[src/rtl/pdm_cic_dec.sv]
// Stereo PDM-to-PCM CIC decimator: per-channel N-stage integrator banks at PDM rate,
// and one comb subtractor shared by both channels and sequenced by a small FSM.
module pdm_cic_dec #(
  parameter int N  = 3,
  parameter int R  = 64,
  parameter int W  = 20,
  parameter int OW = 16
) (
  input  logic                 clk_i,
  input  logic                 rst_i,
  input  logic                 din_i,
  input  logic                 en_left_i,
  input  logic                 en_right_i,
  output logic signed [OW-1:0] out_left_o,
  output logic signed [OW-1:0] out_right_o,
  output logic                 out_valid_o,
  input  logic                 out_ready_i,
  output logic                 overrun_o,
  output logic [1:0]           state_o
);

  localparam int CW = (R > 1) ? $clog2(R) : 1;
  localparam int SW = $clog2(2 * N);

  typedef enum logic [1:0] {
    S_IDLE = 2'd0,
    S_SNAP = 2'd1,
    S_COMB = 2'd2,
    S_LOAD = 2'd3
  } state_e;

  // Handshake: a sample is transferred at a rising edge where out_valid_o && out_ready_i.
  // out_valid_o and the data stay stable until then; a LOAD while still pending
  // overwrites the data and pulses overrun_o, unless that same edge is the transfer.

  state_e                state_q, state_d;
  logic [SW-1:0]         step_q, step_d;
  logic [CW-1:0]         dec_cnt_q, dec_cnt_d;
  logic signed [W-1:0]   int_l_q [N];
  logic signed [W-1:0]   int_l_d [N];
  logic signed [W-1:0]   int_r_q [N];
  logic signed [W-1:0]   int_r_d [N];
  logic signed [W-1:0]   dly_q [2*N];
  logic signed [W-1:0]   dly_d [2*N];
  logic signed [W-1:0]   x_l_q, x_l_d;
  logic signed [W-1:0]   x_r_q, x_r_d;
  logic signed [OW-1:0]  out_l_q, out_l_d;
  logic signed [OW-1:0]  out_r_q, out_r_d;
  logic                  valid_q, valid_d;
  logic                  ovr_q, ovr_d;

  logic signed [W-1:0]   pdm_step;
  logic                  dec_evt;
  logic                  comb_right;
  logic signed [W-1:0]   x_sel;
  logic signed [W-1:0]   diff;

  assign pdm_step = din_i ? W'(1) : {W{1'b1}};
  assign dec_evt  = en_right_i && (dec_cnt_q == CW'(R - 1));

  // Steps 0..N-1 belong to the left channel, N..2N-1 to the right; the delay
  // line is laid out in the same order so the step counter indexes it directly.
  assign comb_right = (step_q >= SW'(N));
  assign x_sel      = comb_right ? x_r_q : x_l_q;
  assign diff       = x_sel - dly_q[step_q];

  always_comb begin
    for (int k = 0; k < N; k++) begin
      int_l_d[k] = int_l_q[k];
      int_r_d[k] = int_r_q[k];
    end
    dec_cnt_d = dec_cnt_q;
    if (en_left_i) begin
      int_l_d[0] = int_l_q[0] + pdm_step;
      for (int k = 1; k < N; k++) int_l_d[k] = int_l_q[k] + int_l_q[k-1];
    end
    if (en_right_i) begin
      int_r_d[0] = int_r_q[0] + pdm_step;
      for (int k = 1; k < N; k++) int_r_d[k] = int_r_q[k] + int_r_q[k-1];
      dec_cnt_d = dec_cnt_q + CW'(1);
    end
  end

  always_comb begin
    state_d = state_q;
    step_d  = step_q;
    x_l_d   = x_l_q;
    x_r_d   = x_r_q;
    for (int s = 0; s < 2 * N; s++) dly_d[s] = dly_q[s];
    out_l_d = out_l_q;
    out_r_d = out_r_q;
    valid_d = valid_q;
    ovr_d   = 1'b0;
    if (valid_q && out_ready_i) valid_d = 1'b0;
    case (state_q)
      S_IDLE: begin
        if (dec_evt) state_d = S_SNAP;
      end
      S_SNAP: begin
        x_l_d   = int_l_q[N-1];
        x_r_d   = int_r_q[N-1];
        step_d  = '0;
        state_d = S_COMB;
      end
      S_COMB: begin
        dly_d[step_q] = x_sel;
        if (comb_right) x_r_d = diff;
        else            x_l_d = diff;
        if (step_q == SW'(2 * N - 1)) state_d = S_LOAD;
        else                          step_d  = step_q + SW'(1);
      end
      S_LOAD: begin
        out_l_d = x_l_q[W-1 -: OW];
        out_r_d = x_r_q[W-1 -: OW];
        valid_d = 1'b1;
        ovr_d   = valid_q && !out_ready_i;
        state_d = S_IDLE;
      end
      default: state_d = S_IDLE;
    endcase
  end

  always_ff @(posedge clk_i) begin
    if (rst_i) begin
      state_q   <= S_IDLE;
      step_q    <= '0;
      dec_cnt_q <= '0;
      for (int k = 0; k < N; k++) begin
        int_l_q[k] <= '0;
        int_r_q[k] <= '0;
      end
      for (int s = 0; s < 2 * N; s++) dly_q[s] <= '0;
      x_l_q     <= '0;
      x_r_q     <= '0;
      out_l_q   <= '0;
      out_r_q   <= '0;
      valid_q   <= 1'b0;
      ovr_q     <= 1'b0;
    end else begin
      state_q   <= state_d;
      step_q    <= step_d;
      dec_cnt_q <= dec_cnt_d;
      for (int k = 0; k < N; k++) begin
        int_l_q[k] <= int_l_d[k];
        int_r_q[k] <= int_r_d[k];
      end
      for (int s = 0; s < 2 * N; s++) dly_q[s] <= dly_d[s];
      x_l_q     <= x_l_d;
      x_r_q     <= x_r_d;
      out_l_q   <= out_l_d;
      out_r_q   <= out_r_d;
      valid_q   <= valid_d;
      ovr_q     <= ovr_d;
    end
  end

  assign out_left_o  = out_l_q;
  assign out_right_o = out_r_q;
  assign out_valid_o = valid_q;
  assign overrun_o   = ovr_q;
  assign state_o     = state_q;

endmodule
[config.mk]
export PLATFORM = asap7
export DESIGN_NAME = pdm_cic_dec
export DESIGN_NICKNAME = d
export VERILOG_FILES = /design/src/rtl/pdm_cic_dec.sv
export SDC_FILE = /design/constraint.sdc
export NUM_CORES = 1
export LEC_CHECK = 0
export CAP_MARGIN = 10
export CORE_MARGIN = 1
export CORE_UTILIZATION = 64
export CORNER = WC
export CTS_CLUSTER_SIZE = 40
export DETAILED_ROUTE_END_ITERATION = 6
export DONT_BUFFER_PORTS = 1
export PLACE_DENSITY_LB_ADDON = 0.3
export SYNTH_ARGS = -nofsm -noshare
export SYNTH_HDL_FRONTEND = slang
export SYNTH_SLANG_ARGS = --single-unit
[constraint.sdc]
# times in ps, capacitances in fF
create_clock -name clk_i -period 860 [get_ports clk_i]
set_input_delay 86 -clock clk_i [delete_from_list [all_inputs] [get_ports clk_i]]
set_output_delay 86 -clock clk_i [all_outputs]
set_load 5 [all_outputs]
After elaboration in Yosys (flattened, before gate mapping)
Memories as Yosys holds them, arrays and structs flattened. A register that Yosys moved wholly into a read port is not among the register bits.
Cells that the tools add are included.
{"block": "word_totals", "output_inout_bits": 36, "regBits": 85, "ramBits": 240, "memories": 3, "inputBits": 6, "word_cells": 97}
{"name": "dly_q", "words": 6, "word_bits": 20, "read_ports": 7, "rd_clocked_by_memory_dff": 1, "write_ports": 6, "line": "43", "source": "logic signed [W-1:0] dly_q [2*N];"}
{"name": "int_l_q", "words": 3, "word_bits": 20, "read_ports": 3, "rd_clocked_by_memory_dff": 0, "write_ports": 3, "line": "39", "source": "logic signed [W-1:0] int_l_q [N];"}
{"name": "int_r_q", "words": 3, "word_bits": 20, "read_ports": 3, "rd_clocked_by_memory_dff": 0, "write_ports": 3, "line": "41", "source": "logic signed [W-1:0] int_r_q [N];"}
{"block": "classes", "mux": 36, "magnitude_cmp": 3, "bitwise": 14, "eq_ne": 10, "reduce_logical": 13, "addsub": 9}
{"operator": "20-bit 2-to-1 mux", "n": 17}
{"operator": "20-bit adder", "n": 6}
{"operator": "120-bit bitwise mux", "n": 1}
{"operator": "120-bit 2-to-1 mux", "n": 1}
{"operator": "60-bit 2-to-1 mux", "n": 2}
{"operator": "20-bit one-hot mux with 2 select lines", "n": 2}
{"operator": "20-bit demux with 3-bit select", "n": 1}
{"operator": "20-bit subtractor", "n": 1}
{"operator": "1-bit bitwise OR", "n": 12}
{"operator": "2-bit inequality test (second input constant)", "n": 5}
{"operator": "3-bit 2-to-1 mux", "n": 3}
{"operator": "2-bit one-hot mux with 4 select lines", "n": 1}
{"operator": "2-bit AND reduction", "n": 4}
{"operator": "6-bit by 1-bit adder with 6-bit output (second input constant)", "n": 1}
{"operator": "6-bit == test (second input constant)", "n": 1}
{"operator": "3-bit one-hot mux with 2 select lines", "n": 1}
{"operator": "1-bit 2-to-1 mux", "n": 5}
{"operator": "2-bit == test (second input constant)", "n": 2}
{"operator": "4-bit greater-or-equal comparator (second input constant)", "n": 1}
{"operator": "1-bit logical AND", "n": 4}
{"operator": "4-bit by 1-bit less-than comparator with 1-bit output (second input constant)", "n": 1}
{"operator": "2-bit 2-to-1 mux", "n": 2}
{"operator": "3-bit inverter with 4-bit output", "n": 1}
{"operator": "2-bit nonzero test", "n": 2}
{"operator": "other kinds (8)", "n": 8}

Depth between registers and ports, before layout
Gate-level depths: netlist of run 1.
{"block": "depth", "word_depth": 8, "depth_mapped": 17, "ltp_nobuf": 15}

Worst setup path before layout of run 1
Ideal clock, no wire load.
{"block": "synth_path", "kind": "register to register", "start": "register (tool-made name)", "end": "register x_r_q[10]", "path_stages_with_launch": 17, "required_ps": 830.2, "path_buffers": 3, "synth_period_minus_slack_ps": 736.0, "path_slack_ps": 124.0, "setup_time_ps": 29.8, "arrival_time_ps": 706.3, "path_cell_list": "DFFHQNx1 > BUFx12f > BUFx12f > OA211x2 > AO21x1 > AO32x1 > BUFx6f > FAx1 > INVx1 > MAJx2 > MAJx2 > OA211x2 > OA21x2 > OA21x2 > XNOR2x1 > OA211x2 > AOI211x1"}
{"item": "end signal, assigned", "line": "149", "source": "x_r_q <= x_r_d;"}
{"item": "end, declared", "line": "46", "source": "logic signed [W-1:0] x_r_q, x_r_d;"}

==> flow_summary.ini, run 1 <==
[run_status]
status = finished clean

[place]
dp_hpwl_um = 4130
place_ws_ps = 61.5
io_buffers = 0
globalplace.congestion = 0.574
placed_area_um2 = 306

[critical_path]
path_max_fanout = 18
start_kind = register
worstPathRequired_ps = 963
critPathKind = register to register
worstPathArrival_ps = 915
end_kind = register

[timing]
setup_viol = 0
hold_viol_final = 0
whs_ps = 6.27
tightest_slew_ps = 253
relSlewSlack_pct = 21.0
clock-skew-final_ps = 18.2
fin_tns_setup_ps = 0
max_freq_ghz = 1.23
layout_setup_ws_ps = 48.4
rsz0062_at_grt = no
slew_viol_final = 0
finalCritPeriodShare_pct = 94.4
layout_min_cycle_time_ps = 812

[detailed_routing]
wl_per_cell_um = 2.41
vias_per_cell = 8.55
wl_m3_um = 3110
drc = 0
first_iter_violations = 612
antenna_left = 0
first_pass_iters = 4
wl_m4_um = 481
wl_m2_um = 2330
drt_wl_total_um = 6030
route.vias.total = 21400

[floorplan]
fp.dieH_um = 24.6
die-width_um = 24.6
design.core.area_um2 = 506
rows = 83
ioPinCount = 42
start_util_pct = 64.8
die-area_um2 = 606

[pwr]
power.density_mw_per_mm2 = 2670
ir_worst_vdd_uv = 1380
p_total_mw = 0.843
p_leak_nw = 4500

[clock_network]
clkSinkCount = 328
h-tree-depth = 1
cts_setup_buffers = 0
cts_root_buf = BUFx8
cts_buffers = 20
cts_tree = done
clk_pin_slew_ps = 24
clock_latency_ps = 137
clk_path_buf_depth = 3

[global_route]
m3_usage_pct = 25.2
grt_max_degree = 106
track_usage_pct = 11.6
grt_pass1_vias = 19100
grt_overflow_total = 0
top_usage_layer = M2
grt_pass1_wl_um = 9560
m4_usage_pct = 1.39
use_m2_pct = 27.9

[hold_path]
holdCritPathClass = input pin to register

[synthesis]
synth_ff_type = DFFHQNx1
synth_warnings = 5
synth_cell_types = 45
syn_inst = 2646
syn-mean-instance-area_um2 = 0.124
async_reset_ff_share_pct = 0
syn_nets = 2659
synthesis.area_um2 = 328
seq_area_frac_synth_pct = 29.2
ys_ff_latch = 328

[final_layout]
n_fill_cell = 2493
layout-drive-gt1-share_pct = 40.0
multi_input_area_um2 = 195
final_nets = 2335
regArea_um2 = 95.7
area_growth_pct = -3.61
diodes = 0
finalInstanceArea_um2 = 316

[flow_run]
maxCapViolations = 0
registers in the layout, indices dropped and copies added, names as in the netlist, named ones only:
signal and flops:
state_o 2, out_left_o 16, step_q 3, int_l_q 60
x_l_q 20, dly_q 120, out_right_o 16, out_valid_o 1
overrun_o 1, dec_cnt_q 6, int_r_q 60, x_r_q 20
cells in the mapped netlist (81+ instances only):
cell type,instances,share of area (%)
OA21x2,156,4.9
INVx1,157,2.1
DFFHQNx1,328,29
BUFx2,374,8.3
OR2x2,81,2.2
AO21x1,95,2.5
NAND2x1,289,7.7
AOI21x1,99,3.5
XNOR2x2,104,5.1
AND2x2,100,2.7
AND3x1,100,2.7
OA211x2,238,8.5
through the flow:
step                utilization (%)  instances
global route                   62.4       2501
finish                         62.4       2501
detailed placement             60.5       2454
global placement               60.5       2454
floorplan                         -       2646
CTS                            62.4       2501
final timing paths:
| check | startpoint | end | slack [ps] | cells after the start |
|---|---|---|---|---|
| max | register | x_r_q[8] | 48 | 14 |
| min | din_i | int_r_q[0][1] | 6 | 2 |
| max reg2reg | register | x_r_q[8] | 48 | 14 |
| min reg2reg | x_r_q[0] | x_r_q[0] | 85 | 1 |
kinds of logic (layout without fill, tap and decap cells):
logic type,Yosys count,after routing,share of synthesized area (%)
AO/OA/AOI/OAI,726,726,25.9
XOR/XNOR,187,187,9.18
adder cells (fa/ha/maj),74,74,3.12
buffers and inverters,552,241,11.2
flip-flops,328,328,29.2
AND/OR/NAND/NOR,779,779,21.4
layer usage:
metal  share of wire, %  vias to the layer above
M1                    -                     8254
M2                   39                    11900
M3                   52                     1081
M4                  8.0                       93
M5                  1.8                        2
M6                    0                        2
M7                0.033                        -
area by class of cell:
| cell class | instances | area share [%] |
|---|---|---|
| clock buffers | 31 | 2.52 |
| clock inverters | 4 | 0.199 |
| inverters | 159 | 2.23 |
| multi-input cells | 1766 | 61.9 |
| flip-flops and latches | 328 | 30.3 |
| well taps | 166 | 1.53 |
| repair buffers | 47 | 1.35 |
critical path: stages (launching register included):
cell	delay [ps]
DFFHQNx3	142
AND2x2	85
OA211x2	81
OAI21x1	28
INVx2	22
FAx1	32
INVx1	28
MAJx2	45
MAJx2	48
OA211x2	55
OA21x2	52
XOR2x2	57
NAND2x1	15
OA211x2	65
AOI211x1	23
layout by cell type (no fill, tap or decap), types with 9 or more instances in the layout:
cell / synthesis / final
AOI211x1: 21 / 21
NOR2x1: 61 / 61
NAND2x1: 289 / 289
BUFx2: 374 / 32
AND3x1: 100 / 100
MAJx2: 67 / 67
DFFHQNx1: 328 / 326
OAI21x1: 33 / 33
AOI21x1: 99 / 99
AND2x2: 100 / 100
OA21x2: 156 / 156
AO21x1: 95 / 95
OR4x1: 32 / 32
XNOR2x2: 104 / 104
OR2x2: 81 / 81
AO221x1: 19 / 19
AND4x1: 28 / 28
AOI221x1: 17 / 17
BUFx16f: 0 / 17
INVx1: 157 / 155
AND5x1: 9 / 9
OA211x2: 238 / 238
AO32x1: 17 / 17
OR3x1: 64 / 64
XOR2x2: 77 / 77
where the power goes:
group / leakage (nW) / internal, mW / switching, mW
combinational: 3490 / 0.0838 / 0.0603
clock: 176 / 0.153 / 0.129
sequential: 840 / 0.379 / 0.0338
what timing repair did:
item	CTS	global route
hold buffers	12	0
endpoints found under the hold margin	119	0
setup endpoints to repair	0	0
Note: power is estimated with default switching activity, not from simulation.
==> run 2: changes to the inputs <==
Settings changed: ABC_AREA set to 1.
==> flow_summary.ini, run 2 <==
[detailed_routing]
drt_wl_total_um = 6200
vias_per_cell = 8.01
wl_per_cell_um = 2.29
route.vias.total = 21700
first_iter_violations = 451
antenna_left = 0
first_pass_iters = 4
drc = 0

[final_layout]
final_nets = 2540
final_common_cell = DFFHQNx1
diodes = 0
largestRegisters = dly_q x120, int_l_q x60, int_r_q x60
largest_reg_flops = 120
layout-drive-gt1-share_pct = 31.2
area_growth_pct = -0.836
final_util_pct = 64.5
final_cell_mix = 325 x DFFHQNx1, 283 x NAND2x1, 273 x INVx1
n_fill_cell = 2554
top_register = dly_q

[timing]
setup_viol = 0
rsz0062_at_grt = no
clock-skew-final_ps = 14.0
fin_tns_setup_ps = 0
relSlewSlack_pct = 5.06
hold_viol_final = 0
max_freq_ghz = 1.31
tightest_slew_ps = 304
slew_viol_final = 0
layout_min_cycle_time_ps = 764
finalCritPeriodShare_pct = 88.8

[synthesis]
yosysTopAreaCell = DFFHQNx1
yosysTopAreaCellShare_pct = 29.0
syn-mean-instance-area_um2 = 0.121
seq_area_frac_synth_pct = 29.0
synth_cell_types = 41
synth_ff_type = DFFHQNx1
synth_most_common_cell = DFFHQNx1
syn_inst = 2721
synth_area_leaders = DFFHQNx1 29%, AOI21x1 8.4%, NAND2x1 7.5%
syn_nets = 2734
async_reset_ff_share_pct = 0
synth_warnings = 5
synth_common_cells = 328 x DFFHQNx1, 283 x NAND2x1, 279 x INVx1
synthesis.area_um2 = 330
ys_ff_latch = 328

[clock_network]
h-tree-depth = 1
cts_tree = done
clkSinkCount = 328
clk_path_buf_depth = 3
cts_root_buf = BUFx8
cts_buffers = 20
clock_latency_ps = 130
clk_pin_slew_ps = 25

[global_route]
track_usage_pct = 12.0
grt_max_degree = 84
grt_overflow_total = 0
grt_pass1_vias = 19800
grt_pass1_wl_um = 9810

[floorplan]
design.core.area_um2 = 507
start_util_pct = 65.0
die-width_um = 24.7
fp.dieH_um = 24.7
die-area_um2 = 610
ioPinCount = 42
rows = 83

[critical_path]
rrSetupSlack_ps = 96
path_max_fanout = 45
crit_buf_inv = 5
crit_chain = INVx4 > BUFx2 > AO21x1 > AOI21x1 > OAI21x1 > INVx1 > OAI21x1 > NAND2x1 > NAND2x1 > INVx1 > NAND2x1 > NOR2x1 > INVx1 > OAI21x1 > AOI21x1 > NAND2x1 > AOI21x1
start_kind = register
crit_path_max_incr_delay_ps = 147
worstPathArrival_ps = 864
cpLargestDelayFamily = buffers and inverters
path_common_cell = NAND2x1
critPathSlowestCell = DFFHQNx3
critPathKind = register to register
reg2reg_depth = 17
end_kind = register
worstPathRequired_ps = 961
reg2reg_to = x_l_q[19]

[run_status]
status = finished clean

[place]
globalplace.congestion = 0.595
io_buffers = 0
dp_hpwl_um = 4360

[flow_run]
maxCapViolations = 0

[hold_path]
hold_depth = 3
holdCritPathClass = input pin to register
holdCritStartpoint = en_right_i
min_to = int_r_q[0][18]

[pwr]
ir_worst_vdd_uv = 1550
p_leak_nw = 4360
power.density_mw_per_mm2 = 2750
==> run 2: cell types whose count changed in the layout (fill, tap and decap cells not counted), moves of 44 or more <==
cell / delta
AO21x1: +155
INVx1: +118
XOR2x2: +59
OA21x2: +71
OA211x2: -131
OAI21x1: +76
OR2x2: -69
MAJx2: -44
AOI21x1: +138
NOR2x1: +87
AND3x1: -72
==> run 2: cell families after synthesis <==
group                      count (synthesis)  share of synthesized area, %
AOI/OAI and AO/OA                        970                          31.8
and+or+nand+nor                          636                          17.8
buffers and inverters                    552                          10.1
DFF                                      328                          29.0
xor gates and xnor gates                 205                          9.97
adders and majority gates                 30                          1.35
==> run 2: how the worst max path moves through the flow <==
stage | end | slack [ps] | depth (start not counted) | startpoint
2_1_floorplan | x_l_q[18] | 234 | 15 | step_q[1]
3_3_place_gp | x_l_q[14] | 125 | 14 | step_q[0]
3_5_place_dp | x_l_q[19] | 113 | 17 | register
4_1_cts | x_l_q[19] | 107 | 17 | register
5_1_grt | x_l_q[19] | 75 | 17 | register
6_report | x_l_q[19] | 96 | 17 | register
==> run 2: area by class of cell <==
type | count | area [µm²] | share of cell area, %
clock buffers | 28 | 7.51 | 2.30
clock inverters | 8 | 1.17 | 0.357
inverters | 304 | 14.0 | 4.28
multi-input cells | 1841 | 201 | 61.4
flip-flops and latches | 328 | 95.7 | 29.3
well taps | 166 | 4.84 | 1.48
repair buffers | 32 | 2.90 | 0.887
==> run 2: per-stage QoR <==
step           power [mW]  hold WS [ps]  instances  setup slack (ps)  instance area, µm²
3_5_place_dp        0.628          89.5       2660               113                 317
3_3_place_gp        0.624          89.3       2660               125                 317
2_1_floorplan       0.621          86.1       2721               234                 330
5_1_grt             0.923          7.14       2707              74.9                 327
4_1_cts             0.901          1.39       2707               107                 327
6_report            0.900          8.09       2707              96.3                 327
==> run 2: power by group <==
part / switching [mW] / internal (mW) / total [mW]
clock network: 0.129 / 0.147 / 0.276
logic: 0.0959 / 0.122 / 0.221
registers: 0.0246 / 0.378 / 0.403
==> run 2: layer usage <==
layer | vias up | wire [µm] | track usage (%) | part of all wire, %
M2 | 12100 | 2350 | 28.1 | 38
M5 | 0 | 100 | 1.28 | 1.6
M3 | 1069 | 3200 | 26.4 | 52
M1 | 8465 | - | - | -
M7 | - | 0 | 0 | 0
M6 | 0 | 0 | 0 | 0
M4 | 91 | 542 | 1.85 | 8.7
==> run 2: repair_timing <==
action,4_1_cts,5_1_grt
hold endpoints to repair,117,0
setup buffers,0,0
hold buffers,11,0
==> run 2: worst reg2reg max path: cells and delay by family, from the launching register on <==
kind,cells,stage delay [ps]
buffers and inverters,5,270
AOI/OAI and AO/OA,7,179
DFF,1,147
and+or+nand+nor,5,142
==> run 3: changes to the inputs <==
Settings changed: ABC_AREA 1 to unset.
Clock period 860 ps to 760 ps, I/O delays scaled along.
==> flow_summary.ini, run 3 (synthesis gave the netlist of run 1 again) <==
[global_route]
grt_max_degree = 114
grt_pass1_vias = 19400
grt_pass1_wl_um = 9710
track_usage_pct = 11.9
grt_overflow_total = 0

[pwr]
switching_share_pct = 26.5
clkPwrFrac_pct = 33.6
p_switching_mw = 0.255
p_leak_nw = 4730
power.density_mw_per_mm2 = 2970
power_frac_seq_pct = 47.8
p_int_mw = 0.704
ir_worst_vdd_uv = 1630
p_comb_share_pct = 18.6

[timing]
tightest_slew_ps = 267
rsz0062_at_grt = yes
slew_viol_final = 0
clock-skew-final_ps = 14.4
fin_tns_setup_ps = -2.88
finalCritPeriodShare_pct = 100
max_freq_ghz = 1.31
layout_min_cycle_time_ps = 763
layout_setup_ws_ps = -2.88
setup_viol = 1
hold_viol_final = 0
relSlewSlack_pct = 16.4

[run_status]
status = finished with violations
violations = negative setup slack

[detailed_routing]
route.vias.total = 21800
wl_m2_um = 2330
antenna_left = 0
vias_per_cell = 8.40
drc = 0
wl_m3_um = 3220
first_pass_iters = 4
wl_m4_um = 542
first_iter_violations = 487
wl_per_cell_um = 2.39
drt_wl_total_um = 6210
routed.top_layer = M5

[final_layout]
multi_input_area_um2 = 195
final_util_pct = 64.2
final_common_cell = DFFHQNx1
largestRegisters = dly_q x120, int_l_q x60, int_r_q x60
final_cell_mix = 326 x DFFHQNx1, 289 x NAND2x1, 238 x OA211x2
top_register = dly_q
regArea_um2 = 95.7
area_growth_pct = -0.948
largest_reg_flops = 120
diodes = 0
layout-drive-gt1-share_pct = 42.5
final_nets = 2433
n_fill_cell = 2434

[floorplan]
fp.dieH_um = 24.6
start_util_pct = 64.8
die-width_um = 24.6
ioPinCount = 42
design.core.area_um2 = 506
rows = 83
die-area_um2 = 606

[clock_network]
clkSinkCount = 328
clk_pin_slew_ps = 24
cts_buffers = 20
clock_latency_ps = 133
cts_tree = done
h-tree-depth = 1
cts_root_buf = BUFx8
clk_path_buf_depth = 3

[critical_path]
start_kind = register
end_kind = register
path_max_fanout = 5
worstPathRequired_ps = 863
worstPathArrival_ps = 866
critPathKind = register to register

[place]
dp_hpwl_um = 4270
globalplace.congestion = 0.604
io_buffers = 0

[flow_run]
maxCapViolations = 0

[hold_path]
holdCritPathClass = input pin to register
## run 3: changes by cell type in the layout (fill, tap and decap cells not counted), moves of 59 or more
cell	before	now
OR2x2	12	81
NOR2x1	148	61
INVx1	273	155
BUFx2	24	112
OAI21x1	109	33
OA211x2	107	238
OA21x2	227	156
AOI21x1	237	99
XOR2x2	136	77
AO21x1	250	95
AND3x1	28	100
## run 3: power groups by stage
stage	Clock [mW]	Combinational [mW]	Sequential [mW]
final	0.324	0.179	0.460
after global routing	0.338	0.187	0.462
after CTS	0.325	0.178	0.461
after detailed placement	0	0.172	0.474
after global placement	0	0.168	0.473
after floorplan	0	0.189	0.453
## run 3: routing by layer
metal | track usage [%] | vias up
M7 | 0 | -
M6 | 0 | 0
M5 | 1.65 | 0
M4 | 1.89 | 108
M3 | 25.6 | 1147
M2 | 28.0 | 12100
M1 | - | 8451
## run 3: final timing paths
kind | start | endpoint | slack [ps] | depth (start not counted)
max | register | x_r_q[8] | -3 | 15
min | din_i | int_r_q[0][2] | 7 | 3
max reg2reg | register | x_r_q[8] | -3 | 15
min reg2reg | x_r_q[3] | x_r_q[3] | 88 | 1
## run 3: area by class of cell
class / instances / share of cell area [%]
clock inverters: 7 / 0.283
clock buffers: 28 / 2.42
flip-flops and latches: 328 / 29.5
multi-input cells: 1766 / 60.2
well taps: 166 / 1.49
repair buffers: 145 / 3.92
inverters: 159 / 2.17
## run 3: worst max-delay path, cell delays in order (launching register included)
cell and delay (ps):
DFFHQNx3 120, BUFx6f 43, AND2x4 34, OA211x2 58, OAI21x1 29, INVx2 22, FAx1 39, INVx1 30
MAJx2 45, MAJx2 44, OA211x2 54, OA21x2 51, XOR2x2 56, NAND2x1 15, OA211x2 69, AOI211x1 24
## run 3: what timing repair did
item	in CTS	in global routing
pin swaps	1	26
gates cloned	0	3
endpoints found under the hold margin	122	1
setup buffers	2	30
hold buffers	11	1
setup endpoints to repair	3	17
## run 3: through the flow
step	std cells	area (µm²)	total power, mW	hold WS (ps)	worst slack, ps
final	2599	325	0.964	7.26	-2.88
after global placement	2517	311	0.641	75.7	9.59
after global routing	2599	325	0.987	1.51	-15.1
after floorplan	2646	328	0.643	81.4	24.0
after CTS	2565	321	0.964	0.633	0.297
after detailed placement	2517	311	0.646	75.5	-0.555
